The PDK used here is IHP SG13G2 with a modified .lib file: the timing, capacitance and power values were changed, while the .lef, .gds and wire RC files are unchanged. All results below are for the modified .lib, and differ from what the original PDK gives.

===== src/rtl/data_memory_ctrl_if.sv =====
// Request/response bus between the cache controller (master) and the backing data memory (slave).
interface data_memory_ctrl_if #(
    parameter int ADDR_W = 6,
    parameter int DATA_W = 32
);
    logic              read;
    logic              write;
    logic [ADDR_W-1:0] address;
    logic [DATA_W-1:0] writedata;
    logic [DATA_W-1:0] readdata;
    logic              busy;

    modport master (output read, write, address, writedata, input readdata, busy);
    modport slave  (input read, write, address, writedata, output readdata, busy);
endinterface


===== src/rtl/data_memory_ctrl.sv =====
// Fixed-latency word memory behind the cache: IDLE -> ACCESS (LATENCY cycles) -> DONE.
// Optional access counters (rd_count/wr_count) are built when MEM_ACCESS_CNT_EN is defined.
module data_memory_ctrl #(
    parameter int ADDR_W  = 6,
    parameter int DATA_W  = 32,
    parameter int LATENCY = 5
) (
    input  logic clock,
    input  logic reset_n,
    data_memory_ctrl_if.slave bus
`ifdef MEM_ACCESS_CNT_EN
    ,
    output logic [15:0] rd_count,
    output logic [15:0] wr_count
`endif
);
    localparam int DEPTH = 2 ** ADDR_W;
    localparam logic [7:0] CNT_INIT = 8'(LATENCY - 1);

    typedef enum logic [1:0] {IDLE, ACCESS, DONE} state_e;

    state_e            state_q;
    logic [7:0]        cnt_q;
    logic [ADDR_W-1:0] addr_q;
    logic [DATA_W-1:0] wdata_q;
    logic              wr_q;
    logic [DATA_W-1:0] rdata_q;
    logic [DATA_W-1:0] mem_q [DEPTH];
    logic              commit;

    // Busy rises in the same cycle as the request so the cache stalls immediately.
    assign bus.busy     = (state_q == ACCESS) || ((state_q == IDLE) && (bus.read || bus.write));
    assign bus.readdata = rdata_q;
    assign commit       = (state_q == ACCESS) && (cnt_q == 8'd0);

    always_ff @(posedge clock or negedge reset_n) begin
        if (!reset_n) begin
            state_q <= IDLE;
            cnt_q   <= 8'd0;
            addr_q  <= '0;
            wdata_q <= '0;
            wr_q    <= 1'b0;
            rdata_q <= '0;
            mem_q   <= '{default: '0};
        end else begin
            case (state_q)
                IDLE: begin
                    if (bus.read || bus.write) begin
                        addr_q  <= bus.address;
                        wdata_q <= bus.writedata;
                        wr_q    <= bus.write;
                        cnt_q   <= CNT_INIT;
                        state_q <= ACCESS;
                    end
                end
                ACCESS: begin
                    if (!commit) begin
                        cnt_q <= cnt_q - 8'd1;
                    end else begin
                        if (wr_q) mem_q[addr_q] <= wdata_q;
                        else      rdata_q       <= mem_q[addr_q];
                        state_q <= DONE;
                    end
                end
                DONE:    state_q <= IDLE;
                default: state_q <= IDLE;
            endcase
        end
    end

`ifdef MEM_ACCESS_CNT_EN
    logic [15:0] rd_cnt_q;
    logic [15:0] wr_cnt_q;

    // Counters saturate rather than wrap so a long run never reads back as low traffic.
    always_ff @(posedge clock or negedge reset_n) begin
        if (!reset_n) begin
            rd_cnt_q <= 16'd0;
            wr_cnt_q <= 16'd0;
        end else if (commit) begin
            if (wr_q && wr_cnt_q != 16'hFFFF)  wr_cnt_q <= wr_cnt_q + 16'd1;
            if (!wr_q && rd_cnt_q != 16'hFFFF) rd_cnt_q <= rd_cnt_q + 16'd1;
        end
    end

    assign rd_count = rd_cnt_q;
    assign wr_count = wr_cnt_q;
`endif
endmodule


===== src/flat_wrapper.sv =====
// flat-port wrapper written by rule: the top's interface ports become plain ports
module data_memory_ctrl_flat 
#(
    parameter int ADDR_W  = 6,
    parameter int DATA_W  = 32,
    parameter int LATENCY = 5
)
  (clock, reset_n, bus_read, bus_write, bus_address, bus_writedata, bus_readdata, bus_busy);
  data_memory_ctrl_if #(.ADDR_W(ADDR_W), .DATA_W(DATA_W)) bus_i ();
  input  logic clock;
  input  logic reset_n;
  input wire logic [$bits(bus_i.read)-1:0] bus_read;
  input wire logic [$bits(bus_i.write)-1:0] bus_write;
  input wire logic [$bits(bus_i.address)-1:0] bus_address;
  input wire logic [$bits(bus_i.writedata)-1:0] bus_writedata;
  output wire logic [$bits(bus_i.readdata)-1:0] bus_readdata;
  output wire logic [$bits(bus_i.busy)-1:0] bus_busy;
  assign bus_i.read = bus_read;
  assign bus_i.write = bus_write;
  assign bus_i.address = bus_address;
  assign bus_i.writedata = bus_writedata;
  assign bus_readdata = bus_i.readdata;
  assign bus_busy = bus_i.busy;
  data_memory_ctrl #(.ADDR_W(ADDR_W), .DATA_W(DATA_W), .LATENCY(LATENCY)) u_core (.clock(clock), .reset_n(reset_n), .bus(bus_i));
endmodule

===== config.mk =====
export PLATFORM = ihp-sg13g2
export DESIGN_NAME = data_memory_ctrl_flat
export DESIGN_NICKNAME = d
export VERILOG_FILES = /design/src/rtl/data_memory_ctrl_if.sv /design/src/rtl/data_memory_ctrl.sv /design/src/flat_wrapper.sv
export SDC_FILE = /design/constraint.sdc
export NUM_CORES = 2
export LEC_CHECK = 0
export ABC_AREA = 0
export BUFFER_PORTS_ARGS = -buffer_cell sg13g2_buf_4
export CORE_UTILIZATION = 43
export CTS_CLUSTER_SIZE = 8
export DETAILED_ROUTE_END_ITERATION = 8
export LIB_FILES = /design/modified/sg13g2_stdcell_typ_1p20V_25C.lib
export PLACE_DENSITY = 0.57
export SLEW_MARGIN = 20
export SYNTH_ARGS = -nofsm -noshare
export SYNTH_HDL_FRONTEND = slang
export SYNTH_SLANG_ARGS = --single-unit

===== constraint.sdc =====
create_clock -name clock -period 1.7 [get_ports clock]
set_input_delay 0.17 -clock clock [delete_from_list [all_inputs] [get_ports clock]]
set_output_delay 0.17 -clock clock [all_outputs]
set_load 0.1 [all_outputs]

===== ihp-sg13g2_excerpts/config.mk =====
# Excerpt of ihp-sg13g2/config.mk
# A value set with ?= is a default, which the design's own settings replace.
export DONT_USE_CELLS += \
sg13g2_lgcp_1 \
sg13g2_sighold \
sg13g2_slgcp_1 \
sg13g2_dfrbp_2
export MIN_ROUTING_LAYER    ?= Metal2
export MAX_ROUTING_LAYER    ?= Metal5

===== ihp-sg13g2_excerpts/tech.lef =====
# Excerpt of ihp-sg13g2/lef/sg13g2_tech.lef
LAYER Metal2
  TYPE ROUTING ;
  DIRECTION VERTICAL ;
  PITCH 0.48 ;
  WIDTH 0.20 ;
END Metal2
LAYER Metal3
  TYPE ROUTING ;
  DIRECTION HORIZONTAL ;
  PITCH 0.42 ;
  WIDTH 0.20 ;
END Metal3
LAYER Metal4
  TYPE ROUTING ;
  DIRECTION VERTICAL ;
  PITCH 0.48 ;
  WIDTH 0.20 ;
END Metal4
LAYER Metal5
  TYPE ROUTING ;
  DIRECTION HORIZONTAL ;
  PITCH 0.42 ;
  WIDTH 0.20 ;
END Metal5
# Excerpt of ihp-sg13g2/lef/sg13g2_stdcell.lef
SITE CoreSite
  CLASS CORE ;
  SIZE 0.48 BY 3.78 ;
END CoreSite

===== ihp-sg13g2_excerpts/setRC.tcl =====
# Excerpt of ihp-sg13g2/setRC.tcl
# Resistance in kohm and capacitance in pF, per um of wire. Final timing uses extracted values instead.
set_layer_rc -layer Metal2 -resistance 2.53519E-03 -capacitance 1.69121E-04
set_layer_rc -layer Metal3 -resistance 1.54329E-03 -capacitance 1.82832E-04
set_layer_rc -layer Metal4 -resistance 6.31424E-04 -capacitance 1.66454E-04
set_layer_rc -layer Metal5 -resistance 6.84051E-04 -capacitance 8.57431E-05
set_wire_rc -signal -resistance 2.07259E-03 -capacitance 1.73072E-04
set_wire_rc -clock -resistance 2.48603E-03 -capacitance 1.44812E-04

===== ihp-sg13g2_excerpts/modified/cells.lib =====
/* modified .lib (not the original values) */
/* Excerpt of the modified library that the flow read. It holds, for a selection of cell families,
   the type with the most total area after synthesis. Some cells of the worst setup path after
   layout are included. Some of that path's arcs have their delay table, with only the index points
   near the path's slews and loads. Of an arc's conditions, only those that set its delay on the
   path are kept. Further tables are examples, with their first few index points only. Other cells,
   attributes and tables are omitted. */
/* /design/modified/sg13g2_stdcell_typ_1p20V_25C.lib (modified) */
library (sg13g2_stdcell_typ_1p20V_25C) {
  delay_model : table_lookup;
  capacitive_load_unit (1,pf);
  leakage_power_unit : "1pW";
  time_unit : "1ns";
  voltage_unit : "1V";
  input_threshold_pct_fall : 50;
  input_threshold_pct_rise : 50;
  nom_voltage : 1.2;
  output_threshold_pct_fall : 50;
  output_threshold_pct_rise : 50;
  slew_lower_threshold_pct_fall : 20;
  slew_lower_threshold_pct_rise : 20;
  slew_upper_threshold_pct_fall : 80;
  slew_upper_threshold_pct_rise : 80;
  power_lut_template (POWER_7x7ds1) {
    variable_1 : input_transition_time;
    variable_2 : total_output_net_capacitance;
  }
  lu_table_template (TIMING_DELAY_7x7ds1) {
    variable_1 : input_net_transition;
    variable_2 : total_output_net_capacitance;
  }
  power_lut_template (passive_POWER_7x1ds1) {
    variable_1 : input_transition_time;
  }
  cell (sg13g2_a22oi_1) {
    area : 10.8486;
    cell_leakage_power : 123.59;
    pin (Y) {
      direction : "output";
      function : "!((A1*A2)+(B1*B2))";
      timing () {
        related_pin : "B2";
        timing_sense : negative_unate;
        timing_type : combinational;
        when : "(A1 * !A2)";
        cell_rise (TIMING_DELAY_7x7ds1) {
          index_1 ("0.0186, 0.0966, 0.174");
          index_2 ("0.001, 0.0234, 0.039");
          values ( \
            "0.0356801, 0.132343, 0.198077", \
            "0.0560044, 0.158157, 0.224145", \
            "0.0689121, 0.182769, 0.24942" \
          );
        }
      }
    }
    pin (A1) {
      direction : "input";
      capacitance : 0.00310361;
    }
    pin (A2) {
      direction : "input";
      capacitance : 0.00309569;
    }
    pin (B1) {
      direction : "input";
      capacitance : 0.00303787;
    }
    pin (B2) {
      direction : "input";
      capacitance : 0.00301539;
    }
  }
  cell (sg13g2_and2_1) {
    area : 9.072;
    cell_leakage_power : 116.969;
    pin (X) {
      direction : "output";
      function : "(A*B)";
    }
    pin (A) {
      direction : "input";
      capacitance : 0.00223745;
    }
    pin (B) {
      direction : "input";
      capacitance : 0.00223179;
    }
  }
  cell (sg13g2_and4_1) {
    area : 14.5152;
    pin (X) {
      direction : "output";
      function : "(A*B*C*D)";
      timing () {
        related_pin : "D";
        timing_sense : positive_unate;
        timing_type : combinational;
        cell_fall (TIMING_DELAY_7x7ds1) {
          index_1 ("0.0966, 0.174");
          index_2 ("0.001, 0.0234");
          values ( \
            "0.0738739, 0.112433", \
            "0.0919162, 0.131404" \
          );
        }
      }
    }
    pin (A) {
      direction : "input";
      capacitance : 0.0020854;
    }
    pin (B) {
      direction : "input";
      capacitance : 0.0021963;
    }
    pin (C) {
      direction : "input";
      capacitance : 0.00219225;
    }
    pin (D) {
      direction : "input";
      capacitance : 0.00219925;
    }
  }
  cell (sg13g2_buf_16) {
    area : 45.36;
    cell_leakage_power : 1205.29;
    pin (X) {
      direction : "output";
      function : "A";
      internal_power () {
        related_pin : "A";
        rise_power (POWER_7x7ds1) {
          index_1 ("0.0186, 0.0966, 0.174");
          index_2 ("0.001, 0.3744, 0.624");
          values ( \
            "0.0791073, 0.0880333, 0.0886283", \
            "0.0778634, 0.0840588, 0.0861149", \
            "0.0791305, 0.082701, 0.0833165" \
          );
        }
      }
    }
    pin (A) {
      direction : "input";
      capacitance : 0.0161974;
    }
  }
  cell (sg13g2_buf_4) {
    area : 14.5152;
    pin (X) {
      direction : "output";
      function : "A";
      timing () {
        related_pin : "A";
        timing_sense : positive_unate;
        timing_type : combinational;
        cell_rise (TIMING_DELAY_7x7ds1) {
          index_1 ("0.174, 0.3294");
          index_2 ("0.001, 0.0936, 0.156, 0.2592");
          values ( \
            "0.140648, 0.219121, 0.262308, 0.333301", \
            "0.184156, 0.267941, 0.310035, 0.381065" \
          );
        }
      }
    }
    pin (A) {
      direction : "input";
      capacitance : 0.00351704;
    }
  }
  cell (sg13g2_dfrbpq_1) {
    area : 48.9888;
    cell_leakage_power : 403.308;
    pin (Q) {
      direction : "output";
      function : "IQ";
      timing () {
        related_pin : "CLK";
        timing_sense : non_unate;
        timing_type : rising_edge;
        cell_rise (TIMING_DELAY_7x7ds1) {
          index_1 ("0.0186, 0.0966, 0.174");
          index_2 ("0.039, 0.0648, 0.108");
          values ( \
            "0.166869, 0.212147, 0.287459", \
            "0.190974, 0.236027, 0.311388", \
            "0.207063, 0.252108, 0.327446" \
          );
        }
      }
    }
    pin (CLK) {
      direction : "input";
      capacitance : 0.00307434;
      internal_power () {
        rise_power (passive_POWER_7x1ds1) {
          index_1 ("0.0186, 0.0966");
          values ( \
            "0.0127038, 0.0122596" \
          );
        }
      }
    }
    pin (D) {
      direction : "input";
      capacitance : 0.00157578;
    }
    pin (RESET_B) {
      direction : "input";
      capacitance : 0.00564619;
    }
    ff (IQ,IQN) {
      clear : "RESET_B'";
      clocked_on : "CLK";
      next_state : "D";
    }
  }
  cell (sg13g2_inv_1) {
    area : 5.4432;
    cell_leakage_power : 35.2818;
    pin (Y) {
      direction : "output";
      function : "!(A)";
      timing () {
        related_pin : "A";
        timing_sense : negative_unate;
        timing_type : combinational;
        cell_rise (TIMING_DELAY_7x7ds1) {
          index_1 ("0.0186, 0.0966");
          index_2 ("0.001, 0.0234, 0.039");
          values ( \
            "0.0170687, 0.0704644, 0.106354", \
            "0.0330617, 0.105725, 0.143044" \
          );
        }
      }
    }
    pin (A) {
      direction : "input";
      capacitance : 0.00283878;
    }
  }
  cell (sg13g2_mux2_1) {
    area : 18.144;
    cell_leakage_power : 160.12;
    pin (X) {
      direction : "output";
      function : "(!S*A0)+(S*A1)";
      timing () {
        related_pin : "A0";
        timing_sense : positive_unate;
        timing_type : combinational;
        cell_rise (TIMING_DELAY_7x7ds1) {
          index_1 ("0.0186, 0.0966, 0.174");
          index_2 ("0.001, 0.0234");
          values ( \
            "0.06221, 0.117818", \
            "0.0901744, 0.146045", \
            "0.109204, 0.165778" \
          );
        }
      }
      internal_power () {
        related_pin : "S";
        rise_power (POWER_7x7ds1) {
          index_1 ("0.0186, 0.0966, 0.174");
          index_2 ("0.001, 0.0234");
          values ( \
            "0.00771525, 0.00803876", \
            "0.00763762, 0.00794472", \
            "0.0076111, 0.00785802" \
          );
        }
      }
    }
    pin (A0) {
      direction : "input";
      capacitance : 0.00300299;
    }
    pin (A1) {
      direction : "input";
      capacitance : 0.00311538;
    }
    pin (S) {
      direction : "input";
      capacitance : 0.00545433;
    }
  }
  cell (sg13g2_nand2_1) {
    area : 7.2576;
    cell_leakage_power : 67.4338;
    pin (Y) {
      direction : "output";
      function : "!(A*B)";
    }
    pin (A) {
      direction : "input";
      capacitance : 0.00225103;
    }
    pin (B) {
      direction : "input";
      capacitance : 0.00232293;
    }
  }
  cell (sg13g2_nand2b_1) {
    area : 9.072;
    pin (Y) {
      direction : "output";
      function : "!(!A_N*B)";
      timing () {
        related_pin : "B";
        timing_sense : negative_unate;
        timing_type : combinational;
        cell_fall (TIMING_DELAY_7x7ds1) {
          index_1 ("0.0186, 0.0966");
          index_2 ("0.001, 0.0234");
          values ( \
            "0.0238489, 0.0834788", \
            "0.0385365, 0.105819" \
          );
        }
      }
    }
    pin (A_N) {
      direction : "input";
      capacitance : 0.0017489;
    }
    pin (B) {
      direction : "input";
      capacitance : 0.00235979;
    }
  }
  cell (sg13g2_nor2_1) {
    area : 7.2576;
    pin (Y) {
      direction : "output";
      function : "!(A+B)";
      timing () {
        related_pin : "B";
        timing_sense : negative_unate;
        timing_type : combinational;
        cell_rise (TIMING_DELAY_7x7ds1) {
          index_1 ("0.0186, 0.0966");
          index_2 ("0.039, 0.0648, 0.108");
          values ( \
            "0.198642, 0.312761, 0.503917", \
            "0.225903, 0.340462, 0.53194" \
          );
        }
      }
    }
    pin (A) {
      direction : "input";
      capacitance : 0.00246295;
    }
    pin (B) {
      direction : "input";
      capacitance : 0.00236444;
    }
  }
  cell (sg13g2_nor2_2) {
    area : 10.8864;
    cell_leakage_power : 79.6133;
    pin (Y) {
      direction : "output";
      function : "!(A+B)";
    }
    pin (A) {
      direction : "input";
      capacitance : 0.00470069;
    }
    pin (B) {
      direction : "input";
      capacitance : 0.0045395;
    }
  }
  cell (sg13g2_o21ai_1) {
    area : 9.072;
    cell_leakage_power : 63.32;
    pin (Y) {
      direction : "output";
      function : "!((A1+A2)*B1)";
      timing () {
        related_pin : "A1";
        timing_sense : negative_unate;
        timing_type : combinational;
        cell_rise (TIMING_DELAY_7x7ds1) {
          index_1 ("0.0186, 0.0966, 0.174");
          index_2 ("0.001, 0.0234, 0.039");
          values ( \
            "0.043447, 0.145358, 0.21514", \
            "0.0619764, 0.166421, 0.236387", \
            "0.0740246, 0.184447, 0.254669" \
          );
        }
      }
    }
    pin (A1) {
      direction : "input";
      capacitance : 0.00333783;
    }
    pin (A2) {
      direction : "input";
      capacitance : 0.00330719;
    }
    pin (B1) {
      direction : "input";
      capacitance : 0.00317753;
    }
  }
  cell (sg13g2_or2_1) {
    area : 9.072;
    cell_leakage_power : 50.5538;
    pin (X) {
      direction : "output";
      function : "(A+B)";
      timing () {
        related_pin : "A";
        timing_sense : positive_unate;
        timing_type : combinational;
        cell_rise (TIMING_DELAY_7x7ds1) {
          index_1 ("0.0186, 0.0966, 0.174");
          index_2 ("0.001, 0.0234, 0.039");
          values ( \
            "0.0383294, 0.0831919, 0.112726", \
            "0.0636007, 0.108819, 0.13839", \
            "0.079898, 0.125708, 0.15525" \
          );
        }
      }
    }
    pin (A) {
      direction : "input";
      capacitance : 0.00269094;
    }
    pin (B) {
      direction : "input";
      capacitance : 0.00250386;
    }
  }
  cell (sg13g2_xnor2_1) {
    area : 14.5152;
    cell_leakage_power : 124.651;
    pin (Y) {
      direction : "output";
      function : "!(A^B)";
      timing () {
        related_pin : "A";
        timing_sense : non_unate;
        timing_type : combinational;
        cell_rise (TIMING_DELAY_7x7ds1) {
          index_1 ("0.0186, 0.0966, 0.174");
          index_2 ("0.001, 0.0234");
          values ( \
            "0.0429729, 0.147268", \
            "0.0647309, 0.172681", \
            "0.0782473, 0.19463" \
          );
        }
      }
    }
    pin (A) {
      direction : "input";
      capacitance : 0.00528448;
    }
    pin (B) {
      direction : "input";
      capacitance : 0.00478301;
    }
  }
}

Results with the modified .lib:
# Word level (Yosys, flattened, before mapping)
# Cells that the tools add are included.
word_totals:
  ff_bits: 2129
  latch_bits: 0
  ram_bits: 0
  mem_bits_ro: 0
  input_bits: 42
  output_inout_bits: 33
  elab_cells: 104
  mem_count: 0
op_classes:
  addsub: 1
  multipliers: 0
  div: 0
  magnitude_cmp: 2
  eq_ne: 4
  shifts: 0
  muxes: 12
  n_bitwise: 2
  n_reduce_logical: 13
ops:
  columns: ["op", "n"]
  rows:
  - ["bitwise mux 2048 bit", 1]
  - ["binary-select mux 32 bit (select 6 bit)", 1]
  - ["demux 32 bit (select 6 bit)", 1]
  - ["two-way mux 32 bit", 3]
  - ["two-way mux 8 bit", 2]
  - ["one-hot mux 8 bit (2 select lines)", 1]
  - ["AND reduction 3 bit", 3]
  - ["logical NOT 8 bit", 1]
  - ["subtractor 8 x 1 -> 8 bit (second input constant)", 1]
  - ["greater-or-equal comparator 7 bit (second input constant)", 1]
  - ["< comparator 7 x 1 -> 1 bit (second input constant)", 1]
  - ["inverter 6 -> 7 bit", 1]
  - ["two-way mux 2 bit", 2]
  - ["!= test 2 bit (second input constant)", 2]
  - ["one-hot mux 2 bit (2 select lines)", 1]
  - ["AND reduction 2 bit", 2]
  - ["logical AND 1 bit", 3]
  - ["== test 2 x 1 -> 1 bit (second input constant)", 1]
  - ["logical NOT 2 bit", 1]
  - ["logical OR 1 bit", 2]
  - ["!= test 2 x 1 -> 1 bit (second input constant)", 1]
  - ["nonzero test 2 bit", 1]
  - ["inverter 1 bit", 1]

# Longest topological paths before layout
depth:
  word_depth: 6
  mapped_depth: 12
  depth_no_buf: 6

# Least setup slack after synthesis
# OpenSTA, ideal clock, no wires.
synth_path:
  kind: "reg-to-reg"
  startpoint: "register u_core.cnt_q[2]"
  endpoint: "register u_core.mem_q[2028] (netlist name)"
  setup_time_ns: 0.076
  arrival_time_ns: 1.060
  t_required_ns: 1.624
  setup_slack_ns: 0.564
  path_stages_with_launch: 13
  path_buffers: 6
  period_less_slack_ns: 1.136
  cell_sequence: "dfrbpq_1 > buf_16 > nor4_2 > nand2_2 > buf_8 > nor3_2 > buf_8 > nand2_2 > buf_16 > nor2_2 > buf_8 > buf_16 > mux2_2"
synth_between:
  elab_chain_cells: 3
synth_rtl:
  columns: ["item", "line_no", "source"]
  rows:
  - ["start, declared", "data_memory_ctrl.sv:23", "logic [7:0] cnt_q;"]
  - ["start signal, assigned", "data_memory_ctrl.sv:58", "cnt_q <= cnt_q - 8'd1;"]
  - ["logical NOT 8 bit", "data_memory_ctrl.sv:34", "assign commit = (state_q == ACCESS) && (cnt_q == 8'd0);"]
  - ["logical AND 1 bit", "data_memory_ctrl.sv:34", null]
  - ["AND reduction 3 bit (no line)", null, null]
  - ["end signal, assigned by index", "data_memory_ctrl.sv:60", "if (wr_q) mem_q[addr_q] <= wdata_q;"]
  - ["end, declared", "data_memory_ctrl.sv:28", "logic [DATA_W-1:0] mem_q [DEPTH];"]
# Every way passes these cells.
# A chain may end at the register's enable or synchronous reset.

# Worst setup path after layout
layout_path:
  startpoint: "register u_core.addr_q[4]"
  endpoint: "register u_core.rdata_q[10] (netlist: u_core.bus.readdata[10])"
layout_between:
  elab_chain_cells: 4
layout_rtl:
  columns: ["item", "line_no", "source"]
  rows:
  - ["start, declared", "data_memory_ctrl.sv:24", "logic [ADDR_W-1:0] addr_q;"]
  - ["start signal, assigned", "data_memory_ctrl.sv:49", "addr_q <= bus.address;"]
  - ["inverter 6 -> 7 bit (not written as such)", "data_memory_ctrl.sv:61", "else rdata_q <= mem_q[addr_q];"]
  - ["binary-select mux 32 bit (select 6 bit)", "data_memory_ctrl.sv:61", null]
  - ["two-way mux 32 bit (not written as such) (2 in series)", "data_memory_ctrl.sv:61", null]
  - ["end signal, assigned", "data_memory_ctrl.sv:61", null]
  - ["end, declared", "data_memory_ctrl.sv:27", "logic [DATA_W-1:0] rdata_q;"]
# Every way passes these cells. The select of a mux whose other input is x is not followed.

# The excerpt's cells in the synthesized netlist
synth_cells_by_type:
  columns: ["cell", "n", "area_um2"]
  rows:
  - ["dfrbpq_1", 2129, 104297.2]
  - ["mux2_1", 2425, 43999.2]
  - ["buf_16", 194, 8799.8]
  - ["a22oi_1", 369, 4003.1]
  - ["buf_4", 134, 1945.0]
  - ["o21ai_1", 183, 1660.2]
  - ["nor2_2", 65, 707.6]
  - ["nor2_1", 94, 682.2]
  - ["nand2_1", 80, 580.6]
  - ["and2_1", 59, 535.2]
  - ["nand2b_1", 49, 444.5]
  - ["and4_1", 29, 420.9]
  - ["inv_1", 60, 326.6]
  - ["or2_1", 14, 127.0]
  - ["xnor2_1", 1, 14.5]
  - ["types not in the excerpt (22)", 1276, 20063.6]
  - ["total", 7161, 188607.4]

# Cell delays on the worst setup path of the routed design
# Extracted parasitics: loads include the wires, and delays are computed at the effective capacitance, not at the whole load.
layout_launch:
  kind: "reg-to-reg"
  launch_clk_at_ns: 0.4603
layout_arcs:
  columns: ["cell", "pins", "edges", "wire_delay_in_ns", "in_slew_ns", "load_pF", "arc_delay_ns", "t_out_ns"]
  rows:
  - ["dfrbpq_1", "CLK -> Q", "rise -> rise", 0.0000, 0.0256, 0.0709, 0.2217, 0.6820]
  - ["buf_1", "A -> X", "rise -> rise", 0.0064, 0.1836, 0.0174, 0.1532, 0.8416]
  - ["nand2b_1", "B -> Y", "rise -> fall", 0.0001, 0.0802, 0.0087, 0.0580, 0.8996]
  - ["nor2_1", "B -> Y", "fall -> rise", 0.0000, 0.0421, 0.0390, 0.2064, 1.1061]
  - ["buf_4", "A -> X", "rise -> rise", 0.0011, 0.2541, 0.1535, 0.2818, 1.3890]
  - ["buf_1", "A -> X", "rise -> rise", 0.0064, 0.1644, 0.0598, 0.2664, 1.6618]
  - ["a22oi_1", "B2 -> Y", "rise -> fall", 0.0009, 0.2451, 0.0253, 0.1759, 1.8385]
  - ["and4_1", "D -> X", "fall -> fall", 0.0008, 0.1427, 0.0086, 0.0979, 1.9371]
  - ["a22oi_1", "B2 -> Y", "fall -> rise", 0.0001, 0.0264, 0.0024, 0.0439, 1.9812]
layout_capture:
  arrival_time_ns: 1.9812
  t_required_ns: 2.0880
  setup_slack_ns: 0.1068

Results with the modified .lib:
==> results by group <==
Status
  – Run status: finished with violations
  – Failing checks: max-fanout violations

Synth
  – Cell with the most instances after synthesis: mux2_1
  – Yosys cell types: 37
  – Commonest cells in the netlist: mux2_1, dfrbpq_1, a22oi_1, buf_1, buf_16
  – Flops & latches, synth: 2129
  – Synth area leaders: dfrbpq_1, mux2_1, buf_16, mux4_1, a22oi_1
  – Syn Std Cell Area: 189000 µm²
  – Synthesized area per cell: 26.3 µm²
  – Post-synth top area share: 55.3%
  – Main synth FF type: dfrbpq_1
  – Synth Instances: 7161
  – Yosys warns: 1
  – Post-Syn Nets: 7203
  – Sequential cell area fraction in the yosys report: 55.3%
  – Largest area contributor in the netlist: dfrbpq_1

Timing
  – RSZ-0062 raised after global routing: no
  – Max Freq: 0.628 GHz
  – Fin crit share: 93.7%
  – Final setup violating endpoints: 0
  – Least-Margin Pin Slew: 0.489 ns
  – Clock period minus worst slack: 1.59 ns
  – Slew Viols, Final: 0
  – Skew final: 0.0180 ns
  – Pins over their fanout limit: 1
  – Relative slew slack: 80.5%
  – Final hold vios: 0

Critical path
  – WP data required: 2.09 ns
  – WP data arrival: 1.98 ns
  – Setup CP Type: reg -> reg
  – FF-to-FF Start: u_core.addr_q[4]$_DFFE_PN0P_
  – CP endpoint kind: flop
  – Reg2reg path depth: 8
  – CP Launch Type: flop
  – Critical Path Fanout Max: 7
  – Reg2reg setup slack: 0.11 ns
  – Reg2reg end: u_core.bus.readdata[10]$_DFFE_PN0P_

Floorplanning
  – Chip height: 697 µm
  – Num rows: 174
  – Initial Util: 43.3%
  – Die Area: 486000 µm²
  – # Taps: 0
  – Core area: 435000 µm²
  – Die width: 697 µm
  – IO Count: 75

Drt
  – Routed wire length per instance: 59.3 µm
  – Via/cell ratio: 7.80
  – DRT Wirelength: 510 mm
  – # DRC: 0
  – DRT antenna net count: 0
  – 1st-iter DRT viols: 4595
  – First drt pass iteration count: 5
  – Detailed-route via count: 67.1k

Power
  – Leakage Power: 13.0 µW
  – Pwr per Cell Area: 847 nW/µm²
  – Worst VDD drop: 0.0173 V

Cells and area
  – Area growth, synth to finish: 11.4%
  – Ratio of cells with drive above 1 in the final layout: 15.5%
  – NumNets Final: 8610
  – Fin cells: 8603
  – Layout Utilization: 48.2%

Placed design
  – Number of I/O port buffers: 74
  – Placed Cells incl. Taps: 8165
  – Hpwl dp: 382 mm
  – Routability cong.: 0.499

Global routing
  – Largest net degree at the start of global routing: 17
  – First-pass GRT wire length: 693 mm
  – Vias in the first global route: 70.7k
  – Number of antenna violations at the first check in global routing: 6
  – Grt ovf: 0
  – GRT Overall Usage: 13.1%

Min path
  – Endpoint of the worst hold path: u_core.cnt_q[1]$_DFFE_PN0P_
  – Hold_sp: u_core.cnt_q[1]$_DFFE_PN0P_
  – Worst Hold Path Cells: 2
  – Worst hold path type: reg -> reg

Clock tree
  – CTS root buf: buf_16
  – Reg clk slew, reported paths: 0.03 ns
  – CTS sink count: 2129
  – Post-CTS Setup Bufs: 0
  – CTS tree: built
  – Buffer levels on the longest clock path: 4
  – Latest clock arrival within the worst-skew pair: 0.46 ns
  – H-Tree Depth: 6
  – CTS Buf Count: 348

Flow run
  – Max_cap viols: 0
how the worst max path moves through the flow:
| stage | endpoint | depth (start not counted) | startpoint |
|---|---|---|---|
| floorplan | u_core.mem_q[2028]$_DFFE_PN0P_ | 12 | u_core.cnt_q[2]$_DFFE_PN0P_ |
| global placement | u_core.bus.readdata[5]$_DFFE_PN0P_ | 10 | u_core.addr_q[2]$_DFFE_PN0P_ |
| detailed placement | u_core.bus.readdata[5]$_DFFE_PN0P_ | 10 | u_core.addr_q[2]$_DFFE_PN0P_ |
| CTS | u_core.bus.readdata[3]$_DFFE_PN0P_ | 9 | u_core.addr_q[2]$_DFFE_PN0P_ |
| global route | u_core.bus.readdata[19]$_DFFE_PN0P_ | 6 | u_core.addr_q[4]$_DFFE_PN0P_ |
| finish | u_core.bus.readdata[10]$_DFFE_PN0P_ | 8 | u_core.addr_q[4]$_DFFE_PN0P_ |
per-stage QoR:
step | cell area (µm²) | TNS [ns] | power (µW) | worst slack [ns] | hold slack (ns)
floorplan | 189000 | 0 | 110000 | 0.564 | 0.179
global placement | 192000 | -0.0416 | 125000 | -0.0416 | 0.187
detailed placement | 192000 | -0.0234 | 126000 | -0.0234 | 0.189
CTS | 210000 | 0 | 177000 | 0.0221 | 0.00996
global route | 210000 | 0 | 182000 | 0.0305 | 0.0350
finish | 210000 | 0 | 178000 | 0.107 | 0.196
logic make-up (layout without fill, tap and decap cells):
group / count (synthesis) / after routing / share of synthesized area, %
mux: 2610 / 2610 / 27.0
other cells: 0 / 2 / 0
flops: 2129 / 2129 / 55.3
simple gates: 568 / 568 / 2.84
xor+xnor: 1 / 1 / 0.00770
buf+inv: 928 / 2368 / 9.50
compound gates: 925 / 925 / 5.40
sequential cells by signal, indices dropped and copies added, names as in the netlist:
register	flops
u_core.addr_q	6
u_core.bus.readdata	32
u_core.cnt_q	8
u_core.mem_q	2048
u_core.state_q	2
u_core.wdata_q	32
u_core.wr_q	1
routing by layer:
layer	GRT usage, %	up-vias	routed length [µm]
Metal3	23.0	1898	246000
Metal5	0.0166	-	651
Metal4	0.613	46	19000
Metal1	-	30975	-
Metal2	29.2	34196	244000
worst max-delay path, stage by stage, from the launching register on:
cell      delay [ns]
dfrbpq_1        0.22
buf_1           0.15
nand2b_1        0.06
nor2_1          0.21
buf_4           0.28
buf_1           0.27
a22oi_1         0.18
and4_1          0.10
a22oi_1         0.04
layout make-up:
cell class	instances	area (µm²)
Fill cell	22947	225000
Sequential cell	2129	104000
Multi-Input combinational cell	4104	66400
Timing Repair Buffer	1924	21600
Clock buffer	382	17300
Inverter	61	334
Clock inverter	1	18.1
Antenna cell	2	10.9
cells in the final DEF (no fill, tap or decap), drive strengths merged:
cell type / instances
a21o: 67
a21oi: 141
a221oi: 165
a22oi: 369
and2: 59
and3: 21
and4: 29
antennanp: 2
buf: 2253
dfrbpq: 2129
dlygate4sd3: 53
inv: 62
mux2: 2437
mux4: 173
nand2: 89
nand2b: 49
nand3: 44
nand3b: 16
nand4: 15
nor2: 159
nor2b: 36
nor3: 14
nor4: 18
o21ai: 183
or2: 14
or3: 5
xnor2: 1
power breakdown:
group | total (µW) | internal, µW | switching [µW]
Combinational | 38100 | 14600 | 23500
Clock | 52100 | 35300 | 16800
Sequential | 87800 | 85100 | 2700
timing repair:
action,CTS,global route
hold buffers,53,0
endpoints found under the setup margin,1,32
pin swaps,1,1
gates resized for setup,1,10
gates cloned,0,0
endpoints found under the hold margin,44,0
No activity file was read; power rests on OpenSTA's default activity.
